Note: the PDK is modified. The flow below ran on ASAP7 with modified .lib files, in which the cells' delays, pin capacitances and power were randomly rescaled. The results are therefore not those of the original ASAP7. The other PDK files (.lef, .gds, wire RC) are unchanged.

<file path="src/rtl/multicycle_sequencer.sv">
// Multi-cycle FETCH/DECODE/EXEC/MEM/WB sequencer for the 16-bit datapath.
// Drives PC/IR/RF strobes and the shared memory port with a wait-state timeout.
module multicycle_sequencer #(
    parameter int OPW         = 4,
    parameter int MEM_TIMEOUT = 15,
    parameter int CNTW        = 16
) (
    input  logic            clk,
    input  logic            rst,
    input  logic            start,
    input  logic [OPW-1:0]  opcode,
    input  logic            halt_dec,
    input  logic [1:0]      branch_dec,
    input  logic            memw_dec,
    input  logic            memr_dec,
    input  logic            regw_dec,
    input  logic            branch_taken,
    input  logic            mem_ready,
    output logic            mem_req,
    output logic            mem_we,
    output logic            mem_addr_sel,
    output logic            ir_we,
    output logic            pc_we,
    output logic [1:0]      pc_sel,
    output logic            rf_we,
    output logic            busy,
    output logic            halted,
    output logic            error,
    output logic [2:0]      state,
    output logic [CNTW-1:0] instr_count
);

    typedef enum logic [2:0] {
        IDLE   = 3'd0,
        FETCH  = 3'd1,
        DECODE = 3'd2,
        EXEC   = 3'd3,
        MEM    = 3'd4,
        WB     = 3'd5,
        HALT   = 3'd6,
        ERR    = 3'd7
    } state_t;

    localparam logic [7:0] LIMIT = 8'(MEM_TIMEOUT - 1);

    state_t          cur;
    state_t          nxt;
    logic [7:0]      wait_cnt;
    logic [CNTW-1:0] count;
    logic            retire;
    logic            timeout;
    logic            entering;
    logic            waiting;

    // opcode is carried for trace only; nothing decodes it here
    logic unused;
    assign unused = ^opcode;

    assign timeout  = (wait_cnt == LIMIT);
    assign entering = (nxt != cur) && (nxt == FETCH || nxt == MEM);
    assign waiting  = (cur == FETCH || cur == MEM) && !mem_ready;

    always_ff @(posedge clk or negedge rst) begin
        if (!rst) begin
            cur      <= IDLE;
            wait_cnt <= '0;
            count    <= '0;
        end else begin
            cur <= nxt;
            if (entering)
                wait_cnt <= '0;
            else if (waiting)
                wait_cnt <= wait_cnt + 8'd1;
            if (retire)
                count <= count + CNTW'(1);
        end
    end

    always_comb begin
        nxt          = cur;
        mem_req      = 1'b0;
        mem_we       = 1'b0;
        mem_addr_sel = 1'b0;
        ir_we        = 1'b0;
        pc_we        = 1'b0;
        pc_sel       = 2'b00;
        rf_we        = 1'b0;
        retire       = 1'b0;
        unique case (cur)
            IDLE: begin
                if (start)
                    nxt = FETCH;
            end
            FETCH: begin
                mem_req = 1'b1;
                if (mem_ready) begin
                    ir_we = 1'b1;
                    pc_we = 1'b1;
                    nxt   = DECODE;
                end else if (timeout) begin
                    nxt = ERR;
                end
            end
            DECODE: begin
                if (halt_dec)
                    nxt = HALT;
                else if (branch_dec == 2'b11)
                    nxt = ERR;
                else if (memw_dec && memr_dec)
                    nxt = ERR;
                else
                    nxt = EXEC;
            end
            EXEC: begin
                // branches override any memory or writeback fields
                if (branch_dec == 2'b01) begin
                    pc_we  = branch_taken;
                    pc_sel = branch_taken ? 2'b01 : 2'b00;
                    nxt    = FETCH;
                    retire = 1'b1;
                end else if (branch_dec == 2'b10) begin
                    pc_we  = 1'b1;
                    pc_sel = 2'b10;
                    nxt    = FETCH;
                    retire = 1'b1;
                end else if (memw_dec || memr_dec) begin
                    nxt = MEM;
                end else if (regw_dec) begin
                    nxt = WB;
                end else begin
                    nxt    = FETCH;
                    retire = 1'b1;
                end
            end
            MEM: begin
                mem_req      = 1'b1;
                mem_addr_sel = 1'b1;
                mem_we       = memw_dec;
                if (mem_ready) begin
                    if (memr_dec) begin
                        nxt = WB;
                    end else begin
                        nxt    = FETCH;
                        retire = 1'b1;
                    end
                end else if (timeout) begin
                    nxt = ERR;
                end
            end
            WB: begin
                rf_we  = 1'b1;
                nxt    = FETCH;
                retire = 1'b1;
            end
            HALT: nxt = HALT;
            ERR:  nxt = ERR;
        endcase
    end

    assign busy        = (cur != IDLE) && (cur != HALT) && (cur != ERR);
    assign halted      = (cur == HALT);
    assign error       = (cur == ERR);
    assign state       = cur;
    assign instr_count = count;

endmodule
</file>
<file path="config.mk">
export PLATFORM = asap7
export DESIGN_NAME = multicycle_sequencer
export DESIGN_NICKNAME = d
export VERILOG_FILES = /design/src/rtl/multicycle_sequencer.sv
export SDC_FILE = /design/constraint.sdc
export NUM_CORES = 1
export LEC_CHECK = 0
export BUFFER_PORTS_ARGS = -buffer_cell BUFx2_ASAP7_75t_R
export CORE_MARGIN = 1.2
export CORE_UTILIZATION = 40
export CORNER = WC
export DETAILED_ROUTE_END_ITERATION = 10
export GPL_ROUTABILITY_DRIVEN = 0
export GPL_TIMING_DRIVEN = 0
export PLACE_DENSITY = 0.74
export SLEW_MARGIN = 20
export SYNTH_ARGS = -nofsm -noshare
export SYNTH_HDL_FRONTEND = slang
export SYNTH_SLANG_ARGS = --single-unit
export TNS_END_PERCENT = 20
export WC_NLDM_LIB_FILES = /design/modified/asap7sc7p5t_AO_RVT_SS_nldm_211120.lib /design/modified/asap7sc7p5t_INVBUF_RVT_SS_nldm_220122.lib /design/modified/asap7sc7p5t_OA_RVT_SS_nldm_211120.lib /design/modified/asap7sc7p5t_SIMPLE_RVT_SS_nldm_211120.lib /design/modified/asap7sc7p5t_SEQ_RVT_SS_nldm_220123.lib
</file>
<file path="constraint.sdc">
# times in ps, capacitances in fF
create_clock -name clk -period 392 [get_ports clk]
set_input_delay 39.2 -clock clk [delete_from_list [all_inputs] [get_ports clk]]
set_output_delay 39.2 -clock clk [all_outputs]
set_load 0.5 [all_outputs]
</file>
<file path="asap7_excerpts/config.mk">
# From asap7/config.mk (excerpt)
# The design's config.mk overrides what is set with ?=.
export DONT_USE_CELLS          = *x1p*_ASAP7* *xp*_ASAP7*
export DONT_USE_CELLS          += SDF* ICG*
export MIN_ROUTING_LAYER       ?= M2
export MIN_CLK_ROUTING_LAYER   ?= M4
export MAX_ROUTING_LAYER       ?= M7
</file>
<file path="asap7_excerpts/tech.lef">
# From asap7/lef/asap7_tech_1x_201209.lef (excerpt)
LAYER M2
  TYPE ROUTING ;
  DIRECTION HORIZONTAL ;
  WIDTH 0.018 ;
  PITCH 0.045 0.036 ;
END M2
LAYER M3
  TYPE ROUTING ;
  DIRECTION VERTICAL ;
  PITCH 0.036 ;
  WIDTH 0.018 ;
END M3
LAYER M4
  TYPE ROUTING ;
  DIRECTION HORIZONTAL ;
  PITCH 0.048 ;
  WIDTH 0.024 ;
END M4
LAYER M5
  TYPE ROUTING ;
  DIRECTION VERTICAL ;
  PITCH 0.048 ;
  WIDTH 0.024 ;
END M5
LAYER M6
  TYPE ROUTING ;
  DIRECTION HORIZONTAL ;
  PITCH 0.064 ;
  WIDTH 0.032 ;
END M6
LAYER M7
  TYPE ROUTING ;
  DIRECTION VERTICAL ;
  PITCH 0.064 ;
  WIDTH 0.032 ;
  TYPE ROUTING ;
  DIRECTION VERTICAL ;
END M7
# From asap7/lef/asap7sc7p5t_28_R_1x_220121a.lef (excerpt)
SITE asap7sc7p5t
  CLASS CORE ;
  SIZE 0.054 BY 0.270 ;
END asap7sc7p5t
</file>
<file path="asap7_excerpts/setRC.tcl">
# From asap7/setRC.tcl (excerpt)
# kohm/um and fF/um, for estimates until the routed wires are extracted.
set_layer_rc -layer M2 -resistance 4.62311E-02 -capacitance 1.84542E-01
set_layer_rc -layer M3 -resistance 3.63251E-02 -capacitance 1.53955E-01
set_layer_rc -layer M4 -resistance 2.03083E-02 -capacitance 1.89434E-01
set_layer_rc -layer M5 -resistance 1.93005E-02 -capacitance 1.71593E-01
set_layer_rc -layer M6 -resistance 1.18619E-02 -capacitance 1.76146E-01
set_layer_rc -layer M7 -resistance 1.25311E-02 -capacitance 1.47030E-01
set_wire_rc -signal -resistance 3.23151E-02 -capacitance 1.73323E-01
set_wire_rc -clock -resistance 5.13971E-02 -capacitance 1.44549E-01
</file>
<file path="asap7_excerpts/modified/cells.lib">
/* Modified .lib (not the original ASAP7 values) */
/* An excerpt, not the whole library; the values are the modified ones that the flow read. Cells:
   for some kinds of gate, the type with the most instances after synthesis. Some cells of the worst
   setup path after layout are included. Some of that path's arcs have their delay table, with only
   the index points near the path's slews and loads. Where several tables fit an arc's edges, the
   slowest sets its delay; tables that set no delay on this path are left out. Further tables are
   examples, with their first few index points only. Units and nominal conditions, the same in each
   file, are given once. Other cells, attributes and tables are omitted. */
/* /design/modified/asap7sc7p5t_AO_RVT_SS_nldm_211120.lib (modified) */
library (asap7sc7p5t_AO_RVT_SS_nldm_211120) {
  delay_model : table_lookup;
  capacitive_load_unit (1,ff);
  leakage_power_unit : "1pW";
  time_unit : "1ps";
  voltage_unit : "1V";
  input_threshold_pct_fall : 50;
  input_threshold_pct_rise : 50;
  nom_voltage : 0.63;
  output_threshold_pct_fall : 50;
  output_threshold_pct_rise : 50;
  slew_lower_threshold_pct_fall : 10;
  slew_lower_threshold_pct_rise : 10;
  slew_upper_threshold_pct_fall : 90;
  slew_upper_threshold_pct_rise : 90;
  lu_table_template (delay_template_7x7_x1) {
    variable_1 : input_net_transition;
    variable_2 : total_output_net_capacitance;
  }
  cell (AO21x1_ASAP7_75t_R) {
    area : 0.08748;
    leakage_power () {
      value : 2951.8;
    }
    pin (Y) {
      direction : output;
      function : "(A1 * A2) + (B)";
      max_capacitance : 46.08;
      timing () {
        related_pin : "A1";
        timing_sense : positive_unate;
        timing_type : combinational;
        cell_rise (delay_template_7x7_x1) {
          index_1 ("5, 10, 20");
          index_2 ("0.72, 1.44");
          values ( \
            "13.4917, 16.3627", \
            "14.1821, 17.0548", \
            "15.5175, 18.3714" \
          );
        }
      }
    }
    pin (A1) {
      direction : input;
      capacitance : 0.581392;
    }
    pin (A2) {
      direction : input;
      capacitance : 0.596925;
    }
    pin (B) {
      direction : input;
      capacitance : 0.597929;
    }
  }
}
/* /design/modified/asap7sc7p5t_INVBUF_RVT_SS_nldm_220122.lib (modified) */
library (asap7sc7p5t_INVBUF_RVT_SS_nldm_211120) {
  lu_table_template (delay_template_7x7_x1) {
    variable_1 : input_net_transition;
    variable_2 : total_output_net_capacitance;
  }
  cell (BUFx2_ASAP7_75t_R) {
    area : 0.0729;
    leakage_power () {
      value : 4167.84;
    }
    pin (Y) {
      direction : output;
      function : "A";
      max_capacitance : 92.16;
      timing () {
        related_pin : "A";
        timing_sense : positive_unate;
        timing_type : combinational;
        cell_rise (delay_template_7x7_x1) {
          index_1 ("5, 10, 20");
          index_2 ("1.44, 2.88, 5.76");
          values ( \
            "18.5494, 22.5756, 29.9177", \
            "19.9912, 24.0355, 31.302", \
            "22.7217, 26.7295, 34.0783" \
          );
        }
      }
    }
    pin (A) {
      direction : input;
      capacitance : 0.42546;
    }
  }
  cell (INVx1_ASAP7_75t_R) {
    area : 0.04374;
    leakage_power () {
      value : 848.59;
    }
    pin (Y) {
      direction : output;
      function : "!A";
      max_capacitance : 46.08;
      timing () {
        related_pin : "A";
        timing_sense : negative_unate;
        timing_type : combinational;
        cell_rise (delay_template_7x7_x1) {
          index_1 ("5, 10, 20");
          index_2 ("0.72, 1.44, 2.88");
          values ( \
            "6.16034, 9.06645, 14.8048", \
            "7.25741, 10.1836, 15.9285", \
            "9.4302, 12.4179, 18.1757" \
          );
        }
      }
    }
    pin (A) {
      direction : input;
      capacitance : 0.532465;
    }
  }
}
/* /design/modified/asap7sc7p5t_OA_RVT_SS_nldm_211120.lib (modified) */
library (asap7sc7p5t_OA_RVT_SS_nldm_211120) {
  lu_table_template (delay_template_7x7_x1) {
    variable_1 : input_net_transition;
    variable_2 : total_output_net_capacitance;
  }
  cell (OA21x2_ASAP7_75t_R) {
    area : 0.10206;
    pin (Y) {
      direction : output;
      function : "(A1 * B) + (A2 * B)";
      max_capacitance : 92.16;
      timing () {
        related_pin : "B";
        timing_sense : positive_unate;
        timing_type : combinational;
        when : "(A1 * !A2)";
        cell_rise (delay_template_7x7_x1) {
          index_1 ("5, 10, 20");
          index_2 ("1.44, 2.88");
          values ( \
            "21.0211, 24.9159", \
            "21.9327, 25.8071", \
            "23.6095, 27.4913" \
          );
        }
      }
    }
    pin (A1) {
      direction : input;
      capacitance : 0.436054;
    }
    pin (A2) {
      direction : input;
      capacitance : 0.461485;
    }
    pin (B) {
      direction : input;
      capacitance : 0.451867;
    }
  }
  cell (OAI21x1_ASAP7_75t_R) {
    area : 0.11664;
    leakage_power () {
      value : 4162.08;
    }
    pin (Y) {
      direction : output;
      function : "(!A1 * !A2) + (!B)";
      max_capacitance : 46.08;
    }
    pin (A1) {
      direction : input;
      capacitance : 0.874004;
    }
    pin (A2) {
      direction : input;
      capacitance : 0.743212;
    }
    pin (B) {
      direction : input;
      capacitance : 0.992426;
    }
  }
}
/* /design/modified/asap7sc7p5t_SIMPLE_RVT_SS_nldm_211120.lib (modified) */
library (asap7sc7p5t_SIMPLE_RVT_SS_nldm_211120) {
  lu_table_template (delay_template_7x7_x1) {
    variable_1 : input_net_transition;
    variable_2 : total_output_net_capacitance;
  }
  power_lut_template (power_template_7x7_x1) {
    variable_1 : input_transition_time;
    variable_2 : total_output_net_capacitance;
  }
  cell (AND2x2_ASAP7_75t_R) {
    area : 0.08748;
    leakage_power () {
      value : 2664.98;
    }
    pin (Y) {
      direction : output;
      function : "(A * B)";
      max_capacitance : 92.16;
      timing () {
        related_pin : "A";
        timing_sense : positive_unate;
        timing_type : combinational;
        cell_rise (delay_template_7x7_x1) {
          index_1 ("5, 10");
          index_2 ("1.44, 2.88");
          values ( \
            "25.4984, 30.6112", \
            "26.7834, 31.8936" \
          );
        }
      }
    }
    pin (A) {
      direction : input;
      capacitance : 0.425121;
    }
    pin (B) {
      direction : input;
      capacitance : 0.465869;
    }
  }
  cell (NAND2x1_ASAP7_75t_R) {
    area : 0.08748;
    leakage_power () {
      value : 1203.48;
    }
    pin (Y) {
      direction : output;
      function : "(!A) + (!B)";
      max_capacitance : 46.08;
      timing () {
        related_pin : "A";
        timing_sense : negative_unate;
        timing_type : combinational;
        cell_rise (delay_template_7x7_x1) {
          index_1 ("5, 10");
          index_2 ("0.72, 1.44");
          values ( \
            "14.3414, 18.8888", \
            "15.9167, 20.5032" \
          );
        }
      }
    }
    pin (A) {
      direction : input;
      capacitance : 0.712172;
    }
    pin (B) {
      direction : input;
      capacitance : 0.711822;
    }
  }
  cell (NOR2x1_ASAP7_75t_R) {
    area : 0.08748;
    leakage_power () {
      value : 2934.99;
    }
    pin (Y) {
      direction : output;
      function : "(!A * !B)";
      max_capacitance : 46.08;
      timing () {
        related_pin : "A";
        timing_sense : negative_unate;
        timing_type : combinational;
        cell_rise (delay_template_7x7_x1) {
          index_1 ("5, 10");
          index_2 ("0.72, 1.44, 2.88");
          values ( \
            "7.66959, 10.2271, 15.2864", \
            "8.56724, 11.1438, 16.2238" \
          );
        }
      }
    }
    pin (A) {
      direction : input;
      capacitance : 0.789772;
    }
    pin (B) {
      direction : input;
      capacitance : 0.802749;
    }
  }
  cell (OR3x1_ASAP7_75t_R) {
    area : 0.08748;
    leakage_power () {
      value : 2079.01;
    }
    pin (Y) {
      direction : output;
      function : "(A) + (B) + (C)";
      max_capacitance : 46.08;
      timing () {
        related_pin : "B";
        timing_sense : positive_unate;
        timing_type : combinational;
        cell_fall (delay_template_7x7_x1) {
          index_1 ("20, 40");
          index_2 ("0.72, 1.44");
          values ( \
            "45.1632, 50.628", \
            "49.4721, 54.9513" \
          );
        }
      }
      internal_power () {
        related_pin : "C";
        rise_power (power_template_7x7_x1) {
          index_1 ("5, 10");
          index_2 ("0.72, 1.44, 2.88");
          values ( \
            "0.10316, 0.10686, 0.109779", \
            "0.101098, 0.104799, 0.107914" \
          );
        }
      }
    }
    pin (A) {
      direction : input;
      capacitance : 0.411884;
    }
    pin (B) {
      direction : input;
      capacitance : 0.383177;
    }
    pin (C) {
      direction : input;
      capacitance : 0.383568;
    }
  }
  cell (OR4x1_ASAP7_75t_R) {
    area : 0.10206;
    pin (Y) {
      direction : output;
      function : "(A) + (B) + (C) + (D)";
      max_capacitance : 46.08;
      timing () {
        related_pin : "C";
        timing_sense : positive_unate;
        timing_type : combinational;
        cell_fall (delay_template_7x7_x1) {
          index_1 ("20, 40, 80");
          index_2 ("0.72, 1.44, 2.88");
          values ( \
            "58.1136, 64.3575, 74.355", \
            "61.5362, 67.7752, 77.7846", \
            "67.8785, 74.2203, 84.2868" \
          );
        }
      }
    }
    pin (A) {
      direction : input;
      capacitance : 0.415491;
    }
    pin (B) {
      direction : input;
      capacitance : 0.38241;
    }
    pin (C) {
      direction : input;
      capacitance : 0.37939;
    }
    pin (D) {
      direction : input;
      capacitance : 0.39371;
    }
  }
  cell (OR5x1_ASAP7_75t_R) {
    area : 0.11664;
    pin (Y) {
      direction : output;
      function : "(A) + (B) + (C) + (D) + (E)";
      max_capacitance : 46.08;
      timing () {
        related_pin : "D";
        timing_sense : positive_unate;
        timing_type : combinational;
        cell_fall (delay_template_7x7_x1) {
          index_1 ("10, 20");
          index_2 ("0.72, 1.44");
          values ( \
            "69.9637, 76.9795", \
            "71.8952, 78.9095" \
          );
        }
      }
    }
    pin (A) {
      direction : input;
      capacitance : 0.362293;
    }
    pin (B) {
      direction : input;
      capacitance : 0.326054;
    }
    pin (C) {
      direction : input;
      capacitance : 0.324896;
    }
    pin (D) {
      direction : input;
      capacitance : 0.325856;
    }
    pin (E) {
      direction : input;
      capacitance : 0.353752;
    }
  }
  cell (TIEHIx1_ASAP7_75t_R) {
    area : 0.04374;
    leakage_power () {
      value : 2.85516;
    }
    pin (H) {
      direction : output;
      function : "1";
    }
  }
  cell (XNOR2x1_ASAP7_75t_R) {
    area : 0.17496;
    pin (Y) {
      direction : output;
      function : "(A * B) + (!A * !B)";
      max_capacitance : 46.08;
      timing () {
        related_pin : "A";
        timing_sense : positive_unate;
        timing_type : combinational;
        when : "B";
        cell_fall (delay_template_7x7_x1) {
          index_1 ("40, 80");
          index_2 ("0.72, 1.44, 2.88");
          values ( \
            "28.2355, 30.9422, 35.922", \
            "35.0344, 37.9157, 43.0304" \
          );
        }
      }
    }
    pin (A) {
      direction : input;
      capacitance : 1.08662;
    }
    pin (B) {
      direction : input;
      capacitance : 1.0935;
    }
  }
  cell (XNOR2x2_ASAP7_75t_R) {
    area : 0.16038;
    leakage_power () {
      value : 5018.34;
    }
    pin (Y) {
      direction : output;
      function : "(A * B) + (!A * !B)";
      max_capacitance : 92.16;
      internal_power () {
        related_pin : "B";
        when : "!A";
        rise_power (power_template_7x7_x1) {
          index_1 ("5, 10");
          index_2 ("1.44, 2.88");
          values ( \
            "0.277066, 0.281019", \
            "0.27453, 0.2784" \
          );
        }
      }
    }
    pin (A) {
      direction : input;
      capacitance : 0.703709;
    }
    pin (B) {
      direction : input;
      capacitance : 0.669857;
    }
  }
  cell (XOR2x2_ASAP7_75t_R) {
    area : 0.16038;
    pin (Y) {
      direction : output;
      function : "(A * !B) + (!A * B)";
      max_capacitance : 92.16;
      timing () {
        related_pin : "A";
        timing_sense : negative_unate;
        timing_type : combinational;
        when : "B";
        cell_rise (delay_template_7x7_x1) {
          index_1 ("20, 40");
          index_2 ("1.44, 2.88, 5.76");
          values ( \
            "39.9093, 44.4649, 52.3207", \
            "44.5735, 49.1234, 56.9771" \
          );
        }
      }
    }
    pin (A) {
      direction : input;
      capacitance : 0.660859;
    }
    pin (B) {
      direction : input;
      capacitance : 0.702902;
    }
  }
}
/* /design/modified/asap7sc7p5t_SEQ_RVT_SS_nldm_220123.lib (modified) */
library (asap7sc7p5t_SEQ_RVT_SS_nldm_220123) {
  lu_table_template (delay_template_7x7) {
    variable_1 : input_net_transition;
    variable_2 : total_output_net_capacitance;
  }
  power_lut_template (passive_power_template_7x1) {
    variable_1 : input_transition_time;
  }
  cell (DFFASRHQNx1_ASAP7_75t_R) {
    area : 0.37908;
    leakage_power () {
      value : 8649.48;
    }
    pin (QN) {
      direction : output;
      function : "IQN";
      max_capacitance : 46.08;
      timing () {
        related_pin : "CLK";
        timing_sense : non_unate;
        timing_type : rising_edge;
        cell_fall (delay_template_7x7) {
          index_1 ("20, 40, 80, 160");
          index_2 ("1.44, 2.88");
          values ( \
            "79.0407, 90.8294", \
            "84.7712, 96.568", \
            "93.9444, 105.742", \
            "106.946, 118.74" \
          );
        }
      }
    }
    pin (CLK) {
      direction : input;
      capacitance : 0.329826;
      internal_power () {
        when : "(!D * !RESETN * !SETN * !QN)";
        rise_power (passive_power_template_7x1) {
          index_1 ("5, 10");
          values ( \
            "0.152833, 0.151701" \
          );
        }
      }
    }
    pin (D) {
      direction : input;
      capacitance : 0.401136;
    }
    pin (RESETN) {
      direction : input;
      capacitance : 0.535059;
    }
    pin (SETN) {
      direction : input;
      capacitance : 0.780072;
    }
    ff (IQN,IQNN) {
      clear : "!SETN";
      clocked_on : "CLK";
      next_state : "!D";
      preset : "!RESETN";
    }
  }
}
</file>
(results with the modified .lib)
* Yosys cells after proc, flatten, opt, wreduce, memory -nomap -nowiden
Cells that the tools add are included.
Word-level totals: word-level logic and storage cells 69, output and inout bits 30, input bits 15, flip-flop bits (word level) 27
Operators by class: multiplexer cells 35, equal/unequal tests 16, add/sub/neg operators 2, reductions and logical operators 13
Operators with widths (number):
- 3-bit two-way mux | 12
- 3-bit one-hot mux with 8 select lines | 1
- 16-bit by 1-bit adder with 16-bit output (second input constant) | 1
- 8-bit two-way mux | 2
- 3-bit equality test (second input constant) | 5
- 1-bit two-way mux | 15
- 8-bit by 1-bit adder with 8-bit output (second input constant) | 1
- 8-bit by 4-bit equality test with 1-bit output (second input constant) | 1
- 3-bit by 1-bit equality test with 1-bit output (second input constant) | 2
- 3-bit by 2-bit equality test with 1-bit output (second input constant) | 2
- 2-bit two-way mux | 3
- 3-bit inequality test (second input constant) | 2
- 1-bit logical AND | 5
- 2-bit equality test (second input constant) | 2
- 3-bit logical NOT | 1
- 1-bit logical OR | 3
- 3-bit inequality test | 1
- 1-bit one-hot mux with 3 select lines | 1
- 3-bit nonzero test | 1
- 2-bit by 1-bit equality test with 1-bit output (second input constant) | 1
- 1-bit one-hot mux with 2 select lines | 1
- 2-bit nonzero test | 1
- 2-bit OR reduction | 1
- 1-bit logical NOT | 1

* Depth between registers and ports, before layout
word-level depth 9, mapped depth 9, mapped depth without buffers 6

* Worst setup path after synthesis
No wires, ideal clock.
path kind reg2reg, start point register cur[2], in the netlist state[2], end point register wait_cnt[7], clock period less this slack 412.8 ps, required time 365.0 ps, cell stages (with the launch flop) 7, data arrival time 385.8 ps, buffers on the path 0, slack -20.8 ps, setup time 27.0 ps, cells stage by stage DFFASRHQNx1 > XNOR2x1 > OR5x1 > OR4x1 > OR3x1 > XOR2x2 > OA21x2
Between the ends: word-level cells in the longest chain between the ends 7, elaborated cells on any way between the ends 22, classes of those cells eq/ne (10); mux (6); reduce/logical (6)
RTL lines:
- start: declaration | RTL line 46 | state_t cur;
- start signal: assignment | RTL line 69 | cur <= nxt;
- 3-bit two-way mux | RTL line 100, 146
- 3-bit two-way mux (on tied branches) | RTL line 139, 96
- 3-bit one-hot mux with 8 select lines | RTL line 89 | unique case (cur)
- 3-bit by 1-bit equality test with 1-bit output or 3-bit equality test (tied branches) | RTL line 60 | assign entering = (nxt != cur) && (nxt == FETCH || nxt == MEM);
- 1-bit logical OR | RTL line 60
- 1-bit logical AND | RTL line 60
- 8-bit two-way mux or 2-bit nonzero test (tied branches)
- end signal: assignment | RTL line 73 | wait_cnt <= wait_cnt + 8'd1;
- end: declaration | RTL line 48 | logic [7:0] wait_cnt;
Several ways; a longest one is shown, not always the timed one. A chain may end at the register's enable or synchronous reset.

* Worst setup path after layout
start point register cur[0], in the netlist state[0], end point register wait_cnt[7]
Same word-level chain as after synthesis.

* Cells and area after synthesis, for the excerpt's cell types
Cells by type:
- DFFASRHQNx1 | number 27, area of all instances 10.235 um^2
- INVx1 | number 23, area of all instances 1.006 um^2
- OR3x1 | number 20, area of all instances 1.750 um^2
- XNOR2x2 | number 14, area of all instances 2.245 um^2
- BUFx2 | number 12, area of all instances 0.875 um^2
- AND2x2 | number 10, area of all instances 0.875 um^2
- OAI21x1 | number 6, area of all instances 0.700 um^2
- OA21x2 | number 6, area of all instances 0.612 um^2
- AO21x1 | number 6, area of all instances 0.525 um^2
- NOR2x1 | number 6, area of all instances 0.525 um^2
- XOR2x2 | number 4, area of all instances 0.642 um^2
- OR4x1 | number 4, area of all instances 0.408 um^2
- NAND2x1 | number 3, area of all instances 0.262 um^2
- XNOR2x1 | number 2, area of all instances 0.350 um^2
- OR5x1 | number 2, area of all instances 0.233 um^2
- TIEHIx1 | number 1, area of all instances 0.044 um^2
- other types (9) | number 32, area of all instances 3.397 um^2
- total | number 178, area of all instances 24.684 um^2

* Slew, load and delay along the final worst setup path
Extracted parasitics: loads include the wires, and delays are computed at the effective capacitance, not at the whole load.
Launch: path kind reg2reg, launch clock arrival 51.0 ps
Arc by arc:
- DFFASRHQNx1 | timing arc CLK -> QN, transitions rise -> fall, wire delay to the input 0.0 ps, input slew 43.3 ps, load capacitance 2.57 fF, arc delay 94.7 ps
- XNOR2x1 | timing arc A -> Y, transitions fall -> fall, wire delay to the input 0.1 ps, input slew 47.6 ps, load capacitance 0.91 fF, arc delay 30.2 ps
- OR5x1 | timing arc D -> Y, transitions fall -> fall, wire delay to the input 0.1 ps, input slew 16.1 ps, load capacitance 1.15 fF, arc delay 75.3 ps
- OR4x1 | timing arc C -> Y, transitions fall -> fall, wire delay to the input 0.1 ps, input slew 30.4 ps, load capacitance 1.19 fF, arc delay 63.9 ps
- OR3x1 | timing arc B -> Y, transitions fall -> fall, wire delay to the input 0.1 ps, input slew 27.5 ps, load capacitance 1.15 fF, arc delay 50.0 ps
- XOR2x2 | timing arc A -> Y, transitions fall -> rise, wire delay to the input 0.1 ps, input slew 23.2 ps, load capacitance 0.51 fF, arc delay 37.7 ps
- OA21x2 | timing arc B -> Y, transitions rise -> rise, wire delay to the input 0.0 ps, input slew 10.4 ps, load capacitance 0.43 fF, arc delay 19.3 ps
End of the path: data arrival time 422.6 ps, required time 421.6 ps, slack -1.0 ps

(results with the modified .lib)
==> out/metrics.yaml <==
drtIter0Drc: 58
clkSinkCount: 27
synthArstFlopShare_pct: 100
max_cap_violations: 0
vias_per_cell: 5.89
top_layer_used: "M5"
p_per_area_nw_per_um2: 7950
antenna_cells: 0
yosys_warnings: 1
ant_nets: 0
final_util_pct: 54.2
violations: "negative setup slack"
period_needed_ps: 393
core-area_sq_um: 58.8
hold_path_class: "in2async"
rows: 28
place_ws_ps: -33.6
cp.arrival_ps: 423
cp-start-kind: "flop"
route.detailed.drc: 0
fp.dieW_um: 10.3
htreeDepth: 1
start_util_pct: 42.0
clock_path_buffers: 2
clock_skew_ps: 4.78
total_leakage_power_uw: 0.671
dr_wl_m4_um: 35
routed-via-count: 1844
wl_per_cell_um: 1.47
dieArea_sq_um: 105
cts_buffers: 3
boundaryPins: 45
outcome: "finished, violations left"
track_usage_pct: 5.44
cts.clk_slew.worst_paths_ps: 43
cts_root_buf: "BUFx2"
num-fill-cells: 339
wl_m2_um: 169
fin_area_sq_um: 31.9
avgSynthCellArea_sq_um: 0.139
final_common_cell: "BUFx2"
grt_pass1_wl_um: 737
die_h_um: 10.3
fin_nets: 273
layout-drive-gt1-share_pct: 43.6
finalMaxSlewViolations: 0
netlist_area_sq_um: 24.7
area_growth_pct: 29.2
grt_max_degree: 28
fin_setup_tns_ps: -0.998
setup_slack_ps: -0.998
ys_seq_elements: 27
clock_latency_ps: 52
setup_violations: 1
io_buffer_count: 39
dr.pass1.iters: 2
layout.cells.non_filler: 313
end_kind: "flop"
synthFlopType: "DFFASRHQNx1"
tightestPinTransition_ps: 111
slew_headroom_pct: 65.3
wl_m3_um: 223
cp.required_ps: 422
timing.fmax_mhz: 2540
dp_cells: 299
cts_tree: "built"
place_area_sq_um: 30.3
critPathMaxFanout: 3
grt_setup_unrepaired: "yes"
gr-total-overflow: 0
hpwl_um: 351
worst-setup-path-type: "reg2reg"
yosysUniqueCellTypes: 25
syn-instance-count: 178
routed_wl_um: 459
final_cell_mix: "53 x BUFx2, 27 x DFFASRHQNx1, 27 x TIEHIx1"
multi_input_area_sq_um: 12.5
first_global_vias: 1734
finalHoldViolCount: 0
ys_seq_area_share_pct: 41.5
seq_area_sq_um: 10.2
ir_drop_mv: 2.31
period_share_pct: 100
cell families (layout without fill, tap and decap cells):
| group | count (synthesis) | after routing | share of synthesized area (%) |
|---|---|---|---|
| buffers and inverters | 38 | 91 | 8.62 |
| DFF | 27 | 27 | 41.5 |
| AOI/OAI and AO/OA | 31 | 31 | 13.9 |
| xor gates and xnor gates | 20 | 20 | 13.1 |
| and+or+nand+nor | 61 | 61 | 22.7 |
| other | 1 | 27 | 0.177 |
metal layers:
layer | vias up | GRT usage (%)
M4 | 34 | 2.06
M7 | - | 0
M6 | 0 | 0
M2 | 1006 | 12.2
M3 | 90 | 10.5
M5 | 0 | 1.85
M1 | 714 | -
worst max-delay path: stages, from the launching register on:
cell and delay, ps:
DFFASRHQNx1 95, XNOR2x1 30, OR5x1 75, OR4x1 64
OR3x1 50, XOR2x2 38, OA21x2 19
where the power goes:
group,internal (uW),total (uW),switching (uW)
clock,5.86,20.9,15.1
combinational,85.6,168,82.3
sequential,51.2,64.0,12.7
registers in the layout, summed over array words and instances (netlist names):
name / flops
state: 3
instr_count: 16
wait_cnt: 8
timing repair:
action / in CTS / in global routing
endpoints found under the hold margin: 27 / 0
endpoints found under the setup margin: 5 / 8
setup buffers: 4 / 5
gates resized for setup: 7 / 6
gates cloned: 0 / 0
pin swaps: 2 / 6
hold buffers: 1 / 0
stage by stage:
stage / hold slack [ps] / total power [uW]
4_1_cts: 13.6 / 246
5_1_grt: 13.1 / 267
3_3_place_gp: 62.0 / 218
6_report: 11.8 / 253
3_5_place_dp: 63.4 / 218
2_1_floorplan: 15.8 / 183
path summary, 6_finish.rpt:
check	startpoint	to	slack [ps]	depth (start not counted)
max	state[0]	wait_cnt[7]	-1	6
min	rst	instr_count[8]	12	2
max reg2reg	state[0]	wait_cnt[7]	-1	6
min reg2reg	instr_count[15]	instr_count[15]	73	2
max in group asynchronous	rst	wait_cnt[5]	349	2
min in group clk	memr_dec	wait_cnt[2]	61	6
cells in the mapped netlist (all sizes together) (6+ instances only):
library cell	n	area share, %
AO21	6	2.1
AND2	10	3.5
INV	24	4.4
DFFASRHQN	27	41
BUF	14	4.3
NOR2	6	2.1
AND3	7	2.5
XNOR2	16	11
OA21	6	2.5
OR3	20	7.1
OAI21	6	2.8
cell type report:
cell class	count	area share (%)
repair buffers	49	11.7
well taps	56	5.12
flip-flops and latches	27	32.1
tie cells	27	3.70
inverters	24	3.43
plain buffers	14	3.98
multi-input cells	112	39.0
clock buffers	4	0.914
Note: power is estimated with default switching activity, not from simulation.
